==> src/rtl/fsk_mod_tx_if.sv <==
// Byte handshake between the byte source (master) and the FSK modulator (slave).
interface fsk_mod_tx_if;
    logic [7:0] din;
    logic       din_valid;
    logic       din_ready;

    modport master (
        output din,
        output din_valid,
        input  din_ready
    );

    modport slave (
        input  din,
        input  din_valid,
        output din_ready
    );
endinterface

==> src/rtl/fsk_mod_tx.sv <==
// Binary FSK modulator: serializes bytes MSB first, one square-wave tone per bit on y.
// Optional FSK_MOD_PHASE_CONT_EN keeps tone phase across symbol boundaries.
module fsk_mod_tx #(
    parameter int unsigned SYM_LEN = 20,
    parameter int unsigned HALF0   = 1,
    parameter int unsigned HALF1   = 4
) (
    input  logic         clk,
    input  logic         reset,
    fsk_mod_tx_if.slave  bus,
    output logic         y,
    output logic         busy,
    output logic         sym_strobe
);

    localparam int unsigned SymW  = $clog2(SYM_LEN);
    localparam int unsigned HalfW = $clog2(HALF1) + 1;

    localparam logic [SymW-1:0]  SymLast = SymW'(SYM_LEN - 1);
    localparam logic [HalfW-1:0] Lim0    = HalfW'(HALF0 - 1);
    localparam logic [HalfW-1:0] Lim1    = HalfW'(HALF1 - 1);

    typedef enum logic {StIdle, StSend} state_e;

    state_e            state;
    logic [7:0]        shreg;
    logic [2:0]        bit_idx;
    logic [SymW-1:0]   sym_cnt;
    logic [HalfW-1:0]  half_cnt;

    logic              sym_end;
    logic              accept;
    logic [HalfW-1:0]  lim;

    assign sym_end       = (sym_cnt == SymLast);
    assign bus.din_ready = (state == StIdle) || ((state == StSend) && (bit_idx == 3'd0) && sym_end);
    assign accept        = bus.din_valid & bus.din_ready;
    assign lim           = shreg[7] ? Lim1 : Lim0;

    always_ff @(posedge clk or posedge reset) begin
        if (reset) begin
            state      <= StIdle;
            shreg      <= '0;
            bit_idx    <= '0;
            sym_cnt    <= '0;
            half_cnt   <= '0;
            y          <= 1'b0;
            busy       <= 1'b0;
            sym_strobe <= 1'b0;
        end else begin
            sym_strobe <= 1'b0;
            unique case (state)
                StIdle: begin
                    y        <= 1'b0;
                    half_cnt <= '0;
                    if (accept) begin
                        shreg      <= bus.din;
                        bit_idx    <= 3'd7;
                        sym_cnt    <= '0;
                        state      <= StSend;
                        busy       <= 1'b1;
                        sym_strobe <= 1'b1;
                    end
                end
                StSend: begin
                    if (half_cnt >= lim) begin
                        y        <= ~y;
                        half_cnt <= '0;
                    end else begin
                        half_cnt <= half_cnt + 1'b1;
                    end

                    if (!sym_end) begin
                        sym_cnt <= sym_cnt + 1'b1;
                    end else begin
                        sym_cnt <= '0;
`ifndef FSK_MOD_PHASE_CONT_EN
                        // Every symbol starts low with a full half-period.
                        y        <= 1'b0;
                        half_cnt <= '0;
`endif
                        if (bit_idx != 3'd0) begin
                            shreg      <= shreg << 1;
                            bit_idx    <= bit_idx - 3'd1;
                            sym_strobe <= 1'b1;
                        end else if (accept) begin
                            shreg      <= bus.din;
                            bit_idx    <= 3'd7;
                            sym_strobe <= 1'b1;
                        end else begin
                            state    <= StIdle;
                            y        <= 1'b0;
                            half_cnt <= '0;
                            busy     <= 1'b0;
                        end
                    end
                end
                default: state <= StIdle;
            endcase
        end
    end

endmodule

==> src/flat_wrapper.sv <==
// flat-port wrapper written by rule: the top's interface ports become plain ports
module fsk_mod_tx_flat 
#(
    parameter int unsigned SYM_LEN = 20,
    parameter int unsigned HALF0   = 1,
    parameter int unsigned HALF1   = 4
)
  (clk, reset, y, busy, sym_strobe, bus_din, bus_din_valid, bus_din_ready);
  fsk_mod_tx_if bus_i ();
  input  logic clk;
  input  logic reset;
  output logic y;
  output logic busy;
  output logic sym_strobe;
  input wire logic [$bits(bus_i.din)-1:0] bus_din;
  input wire logic [$bits(bus_i.din_valid)-1:0] bus_din_valid;
  output wire logic [$bits(bus_i.din_ready)-1:0] bus_din_ready;
  assign bus_i.din = bus_din;
  assign bus_i.din_valid = bus_din_valid;
  assign bus_din_ready = bus_i.din_ready;
  fsk_mod_tx #(.SYM_LEN(SYM_LEN), .HALF0(HALF0), .HALF1(HALF1)) u_core (.clk(clk), .reset(reset), .bus(bus_i), .y(y), .busy(busy), .sym_strobe(sym_strobe));
endmodule
==> config.mk <==
export PLATFORM = ihp-sg13g2
export DESIGN_NAME = fsk_mod_tx_flat
export DESIGN_NICKNAME = d
export VERILOG_FILES = /design/src/rtl/fsk_mod_tx_if.sv /design/src/rtl/fsk_mod_tx.sv /design/src/flat_wrapper.sv
export SDC_FILE = /design/constraint.sdc
export NUM_CORES = 1
export LEC_CHECK = 0
export BUFFER_PORTS_ARGS = -buffer_cell sg13g2_buf_1
export CAP_MARGIN = 20
export CELL_PAD_IN_SITES_DETAIL_PLACEMENT = 1
export CELL_PAD_IN_SITES_GLOBAL_PLACEMENT = 1
export CORE_MARGIN = 22
export CORE_UTILIZATION = 49
export CTS_BUF_LIST = sg13g2_buf_8 sg13g2_buf_16
export CTS_CLUSTER_DIAMETER = 80
export DETAILED_ROUTE_END_ITERATION = 16
export GPL_ROUTABILITY_DRIVEN = 1
export PLACE_DENSITY_LB_ADDON = 0.1
export SYNTH_ARGS = -nofsm -noshare
export SYNTH_HDL_FRONTEND = slang
export SYNTH_SLANG_ARGS = --single-unit
==> constraint.sdc <==
create_clock -name clk -period 2.49 [get_ports clk]
set_clock_uncertainty 0.05 [all_clocks]
set_input_delay 0.498 -clock clk [delete_from_list [all_inputs] [get_ports clk]]
set_output_delay 0.498 -clock clk [all_outputs]
set_load 0.05 [all_outputs]
==> ihp-sg13g2_excerpts/config.mk <==
# From ihp-sg13g2/config.mk (excerpt)
# A value set with ?= is a default, which the design's own settings replace.
export DONT_USE_CELLS += \
sg13g2_lgcp_1 \
sg13g2_sighold \
sg13g2_slgcp_1 \
sg13g2_dfrbp_2
export CORE_MARGIN ?= 17.5
export PLACE_DENSITY ?= 0.65
export MIN_ROUTING_LAYER    ?= Metal2
export MAX_ROUTING_LAYER    ?= Metal5
==> ihp-sg13g2_excerpts/tech.lef <==
# From ihp-sg13g2/lef/sg13g2_tech.lef (excerpt)
LAYER Metal2
  TYPE ROUTING ;
  DIRECTION VERTICAL ;
  PITCH 0.48 ;
  WIDTH 0.20 ;
END Metal2
LAYER Metal3
  TYPE ROUTING ;
  DIRECTION HORIZONTAL ;
  PITCH 0.42 ;
  WIDTH 0.20 ;
END Metal3
LAYER Metal4
  TYPE ROUTING ;
  DIRECTION VERTICAL ;
  PITCH 0.48 ;
  WIDTH 0.20 ;
END Metal4
LAYER Metal5
  TYPE ROUTING ;
  DIRECTION HORIZONTAL ;
  PITCH 0.42 ;
  WIDTH 0.20 ;
END Metal5
# From ihp-sg13g2/lef/sg13g2_stdcell.lef (excerpt)
SITE CoreSite
  CLASS CORE ;
  SIZE 0.48 BY 3.78 ;
END CoreSite
==> ihp-sg13g2_excerpts/setRC.tcl <==
# From ihp-sg13g2/setRC.tcl (excerpt)
# Resistance in kohm and capacitance in pF, per um of wire. Final timing uses extracted values instead.
set_layer_rc -layer Metal2 -resistance 2.53519E-03 -capacitance 1.69121E-04
set_layer_rc -layer Metal3 -resistance 1.54329E-03 -capacitance 1.82832E-04
set_layer_rc -layer Metal4 -resistance 6.31424E-04 -capacitance 1.66454E-04
set_layer_rc -layer Metal5 -resistance 6.84051E-04 -capacitance 8.57431E-05
set_wire_rc -signal -resistance 2.07259E-03 -capacitance 1.73072E-04
set_wire_rc -clock -resistance 2.48603E-03 -capacitance 1.44812E-04
==> ihp-sg13g2_excerpts/cells.lib <==
/* Parts of the Liberty data used for synthesis and timing (excerpt, values as in the source). It
   holds, for a selection of cell families, the type with the most total area after synthesis of the
   first run. Some cells of the worst setup path after layout of the first run are included. Delay
   tables are given for some arcs of that path, cut to the rows and columns near its slews and
   loads. Everything else is left out. */
/* ihp-sg13g2/lib/sg13g2_stdcell_typ_1p20V_25C.lib */
library (sg13g2_stdcell_typ_1p20V_25C) {
  delay_model : table_lookup;
  capacitive_load_unit (1,pf);
  leakage_power_unit : "1pW";
  time_unit : "1ns";
  voltage_unit : "1V";
  nom_temperature : 25;
  nom_voltage : 1.2;
  operating_conditions (sg13g2_stdcell_typ_1p20V_25C) {
    process : 1;
    temperature : 25;
    voltage : 1.2;
  }
  lu_table_template (TIMING_DELAY_7x7ds1) {
    variable_1 : input_net_transition;
    variable_2 : total_output_net_capacitance;
  }
  cell (sg13g2_a21o_1) {
    area : 12.7008;
    cell_leakage_power : 158.296;
    pin (X) {
      direction : "output";
      function : "((A1*A2)+B1)";
    }
    pin (A1) {
      direction : "input";
      capacitance : 0.00271758;
      rise_capacitance : 0.00270998;
      fall_capacitance : 0.00272519;
    }
    pin (A2) {
      direction : "input";
      capacitance : 0.00280734;
      rise_capacitance : 0.00285139;
      fall_capacitance : 0.00276328;
    }
    pin (B1) {
      direction : "input";
      capacitance : 0.00263163;
      rise_capacitance : 0.00269596;
      fall_capacitance : 0.00256731;
    }
  }
  cell (sg13g2_buf_1) {
    area : 7.2576;
    pin (X) {
      direction : "output";
      function : "A";
      timing () {
        related_pin : "A";
        timing_sense : positive_unate;
        timing_type : combinational;
        cell_rise (TIMING_DELAY_7x7ds1) {
          index_1 ("0.0186, 0.0966, 0.174");
          index_2 ("0.039, 0.0648, 0.108");
          values ( \
            "0.158891, 0.230819, 0.350969", \
            "0.192875, 0.26469, 0.385024", \
            "0.214343, 0.286279, 0.406452" \
          );
        }
      }
    }
    pin (A) {
      direction : "input";
      capacitance : 0.00226339;
      rise_capacitance : 0.00229273;
      fall_capacitance : 0.00223405;
    }
  }
  cell (sg13g2_dfrbpq_1) {
    area : 48.9888;
    cell_leakage_power : 510.516;
    pin (Q) {
      direction : "output";
      function : "IQ";
      timing () {
        related_pin : "CLK";
        timing_sense : non_unate;
        timing_type : rising_edge;
        cell_rise (TIMING_DELAY_7x7ds1) {
          index_1 ("0.0186, 0.0966");
          index_2 ("0.0234, 0.039");
          values ( \
            "0.221556, 0.264872", \
            "0.259702, 0.303134" \
          );
        }
      }
    }
    pin (CLK) {
      direction : "input";
      capacitance : 0.00276968;
      rise_capacitance : 0.00296935;
      fall_capacitance : 0.00253673;
    }
    pin (D) {
      direction : "input";
      capacitance : 0.00141962;
      rise_capacitance : 0.00140953;
      fall_capacitance : 0.00142972;
    }
    pin (RESET_B) {
      direction : "input";
      capacitance : 0.00508666;
      rise_capacitance : 0.00509659;
      fall_capacitance : 0.00507838;
    }
    ff (IQ,IQN) {
      clear : "RESET_B'";
      clocked_on : "CLK";
      next_state : "D";
    }
  }
  cell (sg13g2_nand2_2) {
    area : 10.8864;
    pin (Y) {
      direction : "output";
      function : "!(A*B)";
      timing () {
        related_pin : "B";
        timing_sense : negative_unate;
        timing_type : combinational;
        cell_fall (TIMING_DELAY_7x7ds1) {
          index_1 ("0.0186, 0.0966, 0.174");
          index_2 ("0.001, 0.0468");
          values ( \
            "0.0335398, 0.133185", \
            "0.0573555, 0.170153", \
            "0.0707263, 0.201703" \
          );
        }
      }
    }
    pin (A) {
      direction : "input";
      capacitance : 0.00559162;
      rise_capacitance : 0.00568422;
      fall_capacitance : 0.00549903;
    }
    pin (B) {
      direction : "input";
      capacitance : 0.00571313;
      rise_capacitance : 0.00595231;
      fall_capacitance : 0.00547395;
    }
  }
  cell (sg13g2_o21ai_1) {
    area : 9.072;
    cell_leakage_power : 126.64;
    pin (Y) {
      direction : "output";
      function : "!((A1+A2)*B1)";
      timing () {
        related_pin : "A1";
        timing_sense : negative_unate;
        timing_type : combinational;
        cell_rise (TIMING_DELAY_7x7ds1) {
          index_1 ("0.0186, 0.0966, 0.174");
          index_2 ("0.001, 0.0234, 0.039");
          values ( \
            "0.0668415, 0.223627, 0.330984", \
            "0.0953483, 0.256032, 0.363672", \
            "0.113884, 0.283765, 0.391799" \
          );
        }
      }
    }
    pin (A1) {
      direction : "input";
      capacitance : 0.00337155;
      rise_capacitance : 0.00346418;
      fall_capacitance : 0.00327892;
    }
    pin (A2) {
      direction : "input";
      capacitance : 0.0033406;
      rise_capacitance : 0.00352754;
      fall_capacitance : 0.00315366;
    }
    pin (B1) {
      direction : "input";
      capacitance : 0.00320963;
      rise_capacitance : 0.00329962;
      fall_capacitance : 0.00311964;
    }
  }
  cell (sg13g2_or3_1) {
    area : 12.7008;
    pin (X) {
      direction : "output";
      function : "(A+B+C)";
      timing () {
        related_pin : "B";
        timing_sense : positive_unate;
        timing_type : combinational;
        cell_fall (TIMING_DELAY_7x7ds1) {
          index_1 ("0.0186, 0.0966");
          index_2 ("0.0234, 0.039, 0.0648");
          values ( \
            "0.203094, 0.240933, 0.300179", \
            "0.231527, 0.269774, 0.328907" \
          );
        }
      }
    }
    pin (A) {
      direction : "input";
      capacitance : 0.00259423;
      rise_capacitance : 0.00260481;
      fall_capacitance : 0.00258366;
    }
    pin (B) {
      direction : "input";
      capacitance : 0.00252763;
      rise_capacitance : 0.00256438;
      fall_capacitance : 0.00249088;
    }
    pin (C) {
      direction : "input";
      capacitance : 0.00240308;
      rise_capacitance : 0.00249939;
      fall_capacitance : 0.00230678;
    }
  }
}
## Use of the excerpt's cells after synthesis of the first run

Instances and area:

| cell | count | total area (um^2) |
|---|---|---|
| dfrbpq_1 | 22 | 1077.8 |
| a21o_1 | 16 | 203.2 |
| o21ai_1 | 13 | 117.9 |
| or3_1 | 3 | 38.1 |
| buf_1 | 2 | 14.5 |
| nand2_2 | 1 | 10.9 |
| types not in the excerpt (19) | 74 | 687.3 |
| all cells | 131 | 2149.7 |

## Cell delays on the worst setup path of the routed design of the first run

Extracted parasitics: loads include the wires, and delays are computed at the effective capacitance, not at the whole load.

- Path kind: register -> output
- Launch clock arrival: 0.1408 ns

Arcs:

| cell | timing arc | edge in and out | input wire delay (ns) | input transition (ns) | fanout | load (pF) | arc delay (ns) |
|---|---|---|---|---|---|---|---|
| dfrbpq_1 | CLK -> Q | rise -> rise | 0.0000 | 0.0281 | 7 | 0.0296 | 0.2434 |
| nand2_2 | B -> Y | rise -> fall | 0.0002 | 0.1257 | 5 | 0.0243 | 0.1229 |
| or3_1 | B -> X | fall -> fall | 0.0003 | 0.0947 | 8 | 0.0373 | 0.2645 |
| o21ai_1 | A1 -> Y | fall -> rise | 0.0008 | 0.1333 | 1 | 0.0041 | 0.1267 |
| buf_1 | A -> X | rise -> rise | 0.0000 | 0.0847 | 1 | 0.0553 | 0.2325 |

- Arrival time: 1.1331 ns
- Data required time: 1.9420 ns
- Path slack: 0.8089 ns

==> results.cfg, run 1 <==
[setup_path]
path_class = reg2out
crit_fanout = 8
end_kind = output pin
worstPathRequired_ps = 1940
crit_arrival_ps = 1130
startpoint_type = register

[sta]
setup_viol_count_final = 0
max_slew_margin_pct = 83.6
drv_slew = 0
fanout_violations = 0
period_share_pct = 67.5
fmax_ghz = 0.595
setup_tns_ps = 0
worst_pin_slew_ps = 411
finalCriticalPeriod_ps = 1680
final-hold-violation-count = 0
rsz0062_at_grt = false

[clock_network]
cts-resized-gates = 0
cts_max_level = 2
clockBufferDepth = 2
root_buffer = buf_8
clock_sinks = 22
postCtsSetupBuffers = 0
clkTransAtPathRegs_ps = 30
cts_buffers = 5
insertion_delay_ps = 140
cts_tree = built
cts-hold-fix-buffers = 0

[die]
taps = 0
die_area_um2 = 12200
core_area_um2 = 4230
pin_count = 15
fp.dieW_um = 110
rows = 17
fp.dieH_um = 110
initial_core_util_pct = 50.9

[drt]
via_count = 1007
drc = 0
ant_nets = 0
drtIter0Drc = 45
dr.pass1.iters = 4
wl_mm = 3.76
routedWlPerCell_um = 24.1
via_per_inst = 6.46

[layout]
diodes = 0
layout-drive-gt1-share_pct = 5.13
area_delta_synth_final_pct = 11.0
layout.nets = 167
final_util_pct = 56.5
fin_area_um2 = 2390

[logic_synthesis]
netlist_top_cells_count = 22 x dfrbpq_1, 16 x a21o_1, 13 x o21ai_1
yosysTopAreaCellShare_pct = 50.1
synthCells = 131
synth_area_um2 = 2150
synth-warning-count = 1
ys_types = 25
yosysMostFrequentCell = dfrbpq_1
syn_nets = 142
synth_seq_cells = 22
syn_avg_cell_area_um2 = 16.4
synth_top_area_cell = dfrbpq_1
synthFlopType = dfrbpq_1
synthTopCellsByArea = dfrbpq_1 50%, a21o_1 9.5%, o21ai_1 5.5%, nand3_1 4.6%, a22oi_1 4.5%
ys_seq_area_share_pct = 50.1

[place]
placed_cell_area_um2 = 2260
io_buffers = 14
gp_congestion = 0.499
dp_hpwl_mm = 2.81

[pwr]
power.density_nw_per_um2 = 296
p_clk_share_pct = 34.5
p_int_uw = 604
p_seq_share_pct = 63.6
irDropWorstVdd_mv = 2.55
switching_power_uw = 102
combinationalPowerShare_pct = 2.0
swShare_pct = 14.5
power.leakage_nw = 112

[flow_run]
maxCapViolations = 0

[run_status]
status = completed

[global_route]
grt_pass1_vias = 1066
grt_max_degree = 9
track_usage_pct = 4.53
grt_overflow = 0
grt_antenna_before_repair = 0
grt_first_pass_wirelength_mm = 6.16

[hold_path]
hp-class = reg2reg
## sequential cells by signal (all words and copies together) (netlist names)
| register | count |
|---|---|
| u_core.bit_idx | 3 |
| u_core.busy | 1 |
| u_core.half_cnt | 2 |
| u_core.shreg | 8 |
| u_core.state | 1 |
| u_core.sym_cnt | 5 |
| u_core.sym_strobe | 1 |
| u_core.y | 1 |
## layer usage
metal,vias to the layer above,wire [µm],GRT usage [%],share of wire [%]
Metal1,536,-,-,-
Metal2,466,1990,10.6,53
Metal3,5,1750,7.82,47
Metal4,0,16,0,0.43
Metal5,-,0,0,0
## power groups by stage
stage / Combinational (mW) / Sequential, mW / Clock, mW
after CTS: 0.0141 / 0.449 / 0.249
after global placement: 0.0136 / 0.452 / 0
after floorplan: 0.00658 / 0.452 / 0
after global routing: 0.0157 / 0.449 / 0.261
after detailed placement: 0.0139 / 0.452 / 0
final: 0.0139 / 0.449 / 0.244
## final cells by class
class	count	area, µm²
repair buffers	27	196
clock buffers	5	118
multi-input cells	94	949
fillers	290	1840
inverters	6	34.5
flip-flops and latches	22	1080
clock inverters	2	10.9
## final timing paths
kind	slack, ps	depth (start not counted)	endpoint	start
max	810	4	bus_din_ready	u_core.sym_cnt[0]
min	220	1	u_core.half_cnt[0]	u_core.half_cnt[0]
max reg2reg	1220	5	u_core.shreg[1]	u_core.bit_idx[0]
min reg2reg	220	1	u_core.half_cnt[0]	u_core.half_cnt[0]
max in group asynchronous	1430	3	u_core.busy	reset
min in group asynchronous	660	2	u_core.y	reset
## logic make-up (layout without fill, tap and decap cells)
logic type	count (synthesis)	in the layout	synth area share, %
compound gates	44	44	22.5
flops	22	22	50.1
xor+xnor	3	3	2.03
simple gates	47	47	19.6
buf+inv	15	40	5.74
## through the flow
step | power (mW) | std cells | hold slack (ps) | setup WS [ps]
after floorplan | 0.459 | 131 | 204 | 878
after global placement | 0.466 | 149 | 219 | 902
after detailed placement | 0.466 | 149 | 220 | 895
after CTS | 0.712 | 156 | 228 | 801
after global routing | 0.726 | 156 | 242 | 737
final | 0.707 | 156 | 224 | 809
## layout by cell type (no fill, tap or decap), types with 3 or more instances in the layout
master	count
a21o_1	16
a22oi_1	9
dfrbpq_1	22
o21ai_1	13
inv_1	7
a21oi_1	4
nand2b_1	6
buf_1	27
nand3_1	11
or3_1	3
buf_8	5
nand2_1	12
nor2_1	7
## critical path, cell delays in order, from the launching register on
cell	delay (ps)
dfrbpq_1	240
nand2_2	120
or3_1	260
o21ai_1	130
buf_1	230
Power figures use the tool's default switching activity.
==> run 2: changes to the inputs <==
Settings changed: CORE_UTILIZATION 49 to 45.
Clock period 2.49 ns to 1.69 ns, I/O delays scaled along.
==> results.cfg, run 2 (synthesis results as in run 1) <==
[die]
taps = 0
fp.dieH_um = 113
die_area_um2 = 12800
core_area_um2 = 4670
initial_core_util_pct = 46.0
rows = 18
fp.dieW_um = 113
pin_count = 15

[drt]
wl_metal2_mm = 2.13
dr.pass1.iters = 4
drtIter0Drc = 64
via_per_inst = 6.64
wl_mm = 3.99
routedWlPerCell_um = 25.4
drc = 0
metal3_length_mm = 1.74
wl_metal4_um = 129
via_count = 1042
ant_nets = 0

[layout]
layout-drive-gt1-share_pct = 5.73
layout_commonest_cell = buf_1
top_regs = u_core.shreg (8), u_core.sym_cnt (5), u_core.bit_idx (3)
largest_register_ffs = 8
diodes = 0
fillers = 336
seqCellArea_um2 = 1080
layout.nets = 168
largest_register = u_core.shreg
final_cell_mix = 27 x buf_1, 22 x dfrbpq_1, 16 x a21o_1, 13 x o21ai_1, 12 x nand2_1
area_delta_synth_final_pct = 11.4
multiInputGateArea_um2 = 949
final_util_pct = 51.3
fin_area_um2 = 2400

[hold_path]
hp-class = reg2reg

[clock_network]
clock_sinks = 22
clockBufferDepth = 2
insertion_delay_ps = 140
cts_max_level = 2
cts_tree = built
postCtsSetupBuffers = 0
cts-resized-gates = 0
clkTransAtPathRegs_ps = 30
cts_buffers = 5
cts-hold-fix-buffers = 0
root_buffer = buf_8

[pwr]
irDropWorstVdd_mv = 3.85
power.density_nw_per_um2 = 434
total_power_mw = 1.04
power.leakage_nw = 137

[sta]
fmax_ghz = 0.701
final-hold-violation-count = 0
worst_pin_slew_ps = 379
period_share_pct = 84.4
setup_tns_ps = 0
rsz0062_at_grt = false
max_slew_margin_pct = 84.9
drv_slew = 0
setup_viol_count_final = 0
finalCriticalPeriod_ps = 1430
fanout_violations = 0
holdWs_ps = 226

[setup_path]
worstPathRequired_ps = 1300
cp_slowest_cell = dfrbpq_1
crit_arrival_ps = 1040
crit_fanout = 7
crit_buf_inv = 1
max_stage_delay_ps = 250
startpoint_type = register
path_class = reg2out
cpLargestDelayFamily = simple AND/OR/NAND/NOR gates
path_cells = nand2_2, or3_1, o21ai_1, buf_1
end_kind = output pin

[place]
placed_cell_area_um2 = 2270
io_buffers = 14
dp_hpwl_mm = 2.95
gp_congestion = 0.488

[global_route]
grt_pass1_vias = 1082
grt_overflow = 0
grt_antenna_before_repair = 0
grt_max_degree = 9
grt_first_pass_wirelength_mm = 6.80
track_usage_pct = 4.79

[run_status]
status = completed

[flow_run]
maxCapViolations = 0
run 2: cell types whose count changed in the layout (fill, tap and decap cells not counted):
| cell | change |
|---|---|
| buf_2 | +1 |
run 2: path summary, 6_finish.rpt:
kind,start,endpoint,slack (ps),cells past startpoint
min reg2reg,u_core.half_cnt[0],u_core.half_cnt[0],230,1
min in group asynchronous,reset,u_core.half_cnt[0],480,2
min,u_core.half_cnt[0],u_core.half_cnt[0],230,1
max reg2reg,u_core.sym_cnt[0],u_core.bit_idx[2],380,6
max,u_core.sym_cnt[0],bus_din_ready,260,4
max in group asynchronous,reset,u_core.bit_idx[1],790,3
run 2: per-stage QoR:
stage / setup slack (ps) / instances
floorplan: 238 / 131
global placement: 418 / 150
detailed placement: 396 / 150
CTS: 240 / 157
global route: 189 / 157
finish: 263 / 157
run 2: power by group:
part / total (mW) / switching (mW) / internal, mW
sequential: 0.662 / 0.0000000000889 / 0.662
clock: 0.358 / 0.136 / 0.222
combinational: 0.0203 / 0.0136 / 0.00672
total: 1.04 / 0.149 / 0.890
run 2: final cells by class:
| cell class | count | area share [%] |
|---|---|---|
| flip-flops and latches | 22 | 45.0 |
| multi-input cells | 94 | 39.6 |
| repair buffers | 28 | 8.56 |
| clock buffers | 5 | 4.92 |
| inverters | 6 | 1.44 |
| clock inverters | 2 | 0.455 |
run 2: metal layers:
layer,track usage (%),share of wire [%],vias to the layer above
Metal2,12.7,53,480
Metal4,0,3.2,0
Metal1,-,-,539
Metal3,7.18,44,23
Metal5,0,0,-
==> run 3: changes to the inputs <==
Clock period 1.69 ns to 1.4 ns, I/O delays scaled along.
==> results.cfg, run 3 (synthesis results as in run 1) <==
[die]
rows = 18
taps = 0
pin_count = 15
initial_core_util_pct = 46.0
die_area_um2 = 12800
fp.dieW_um = 113
fp.dieH_um = 113
core_area_um2 = 4670

[setup_path]
r2r-end = u_core.shreg[0]
crit_fanout = 7
reg2reg_slack_ps = 160
path_class = reg2out
crit_arrival_ps = 960
end_kind = output pin
reg2regPathDepth = 6
startpoint_type = register
critPathLaunch = u_core.sym_cnt[0]
r2r_start = u_core.sym_cnt[3]
worstPathRequired_ps = 1070
cp-endpoint = bus_din_ready

[global_route]
grt_pass1_vias = 1073
grt_max_degree = 9
grt_first_pass_wirelength_mm = 6.52
grt_overflow = 0
track_usage_pct = 4.79
grt_antenna_before_repair = 0

[drt]
dr.pass1.iters = 4
ant_nets = 0
via_count = 1005
drtIter0Drc = 34
wl_mm = 3.97
via_per_inst = 6.32
drc = 0
routedWlPerCell_um = 25.0

[clock_network]
clkTransAtPathRegs_ps = 30
postCtsSetupBuffers = 0
cts_tree = built
cts_buffers = 5
clock_sinks = 22
cts_max_level = 2
insertion_delay_ps = 140
clockBufferDepth = 2
root_buffer = buf_8

[sta]
max_slew_margin_pct = 84.2
final-hold-violation-count = 0
fmax_ghz = 0.777
setup_tns_ps = 0
period_share_pct = 91.9
holdWs_ps = 228
drv_slew = 0
finalCriticalPeriod_ps = 1290
worst_pin_slew_ps = 395
fanout_violations = 0
rsz0062_at_grt = false
setup_viol_count_final = 0

[layout]
layout-drive-gt1-share_pct = 6.92
largest_register_ffs = 8
final_cells = 159
final_cell_mix = 27 x buf_1, 22 x dfrbpq_1, 16 x a21o_1, 13 x o21ai_1, 12 x nand2_1
diodes = 0
fillers = 318
largest_register = u_core.shreg
layout_commonest_cell = buf_1
top_regs = u_core.shreg (8), u_core.sym_cnt (5), u_core.bit_idx (3)
area_delta_synth_final_pct = 12.2
fin_area_um2 = 2410
layout.nets = 170

[place]
io_buffers = 14
placed_cell_area_um2 = 2280
dp_hpwl_mm = 3.02
gp_congestion = 0.486
dp_cells = 152

[run_status]
status = completed

[pwr]
power.density_nw_per_um2 = 520
irDropWorstVdd_mv = 4.56
power.leakage_nw = 142

[hold_path]
hp-class = reg2reg

[flow_run]
maxCapViolations = 0
## run 3: worst min-delay path by stage
stage / cells after the start / startpoint / slack (ps) / to
CTS: 1 / u_core.half_cnt[0] / 230 / u_core.half_cnt[0]
global placement: 1 / u_core.half_cnt[0] / 220 / u_core.half_cnt[0]
detailed placement: 1 / u_core.half_cnt[0] / 220 / u_core.half_cnt[0]
global route: 1 / u_core.half_cnt[0] / 250 / u_core.half_cnt[0]
finish: 1 / u_core.half_cnt[0] / 230 / u_core.half_cnt[0]
floorplan: 1 / u_core.half_cnt[0] / 200 / u_core.half_cnt[0]
## run 3: final cells by class
class / count / area, µm² / share of cell area [%]
inverter: 6 / 34.5 / 1.43
sequential: 22 / 1080 / 44.7
clock buffer: 5 / 118 / 4.89
multi-input combinational: 94 / 949 / 39.3
timing repair buffer: 30 / 223 / 9.25
clock inverter: 2 / 10.9 / 0.451
## run 3: power by group
part	switching [mW]	internal [mW]
logic	0.0161	0.00869
registers	0.0000000000986	0.799
clock network	0.162	0.268
total	0.179	1.08
## run 3: layer usage
| metal | global-route usage (%) | wire length [µm] | up-vias | part of all wire [%] |
|---|---|---|---|---|
| Metal4 | 0 | 3 | 0 | 0.076 |
| Metal1 | - | - | 540 | - |
| Metal5 | 0 | 0 | - | 0 |
| Metal2 | 12.6 | 2280 | 463 | 57 |
| Metal3 | 7.30 | 1680 | 2 | 42 |
## run 3: stage by stage
stage	worst slack (ps)	power, mW	utilization, %
floorplan	5.74	0.816	-
global placement	209	0.830	48.9
detailed placement	161	0.830	48.9
CTS	34.2	1.26	51.6
global route	22.2	1.29	51.7
finish	113	1.25	51.7
## run 3: timing repair
action                                  4_1_cts  5_1_grt
hold buffers                                  0        0
endpoints found under the setup margin        0        1
resized for setup                             0        1
## run 3: critical path: stages (launching register included)
cell and delay, ps:
dfrbpq_1 250, nand2_2 110, or3_1 180, o21ai_1 100, buf_2 170
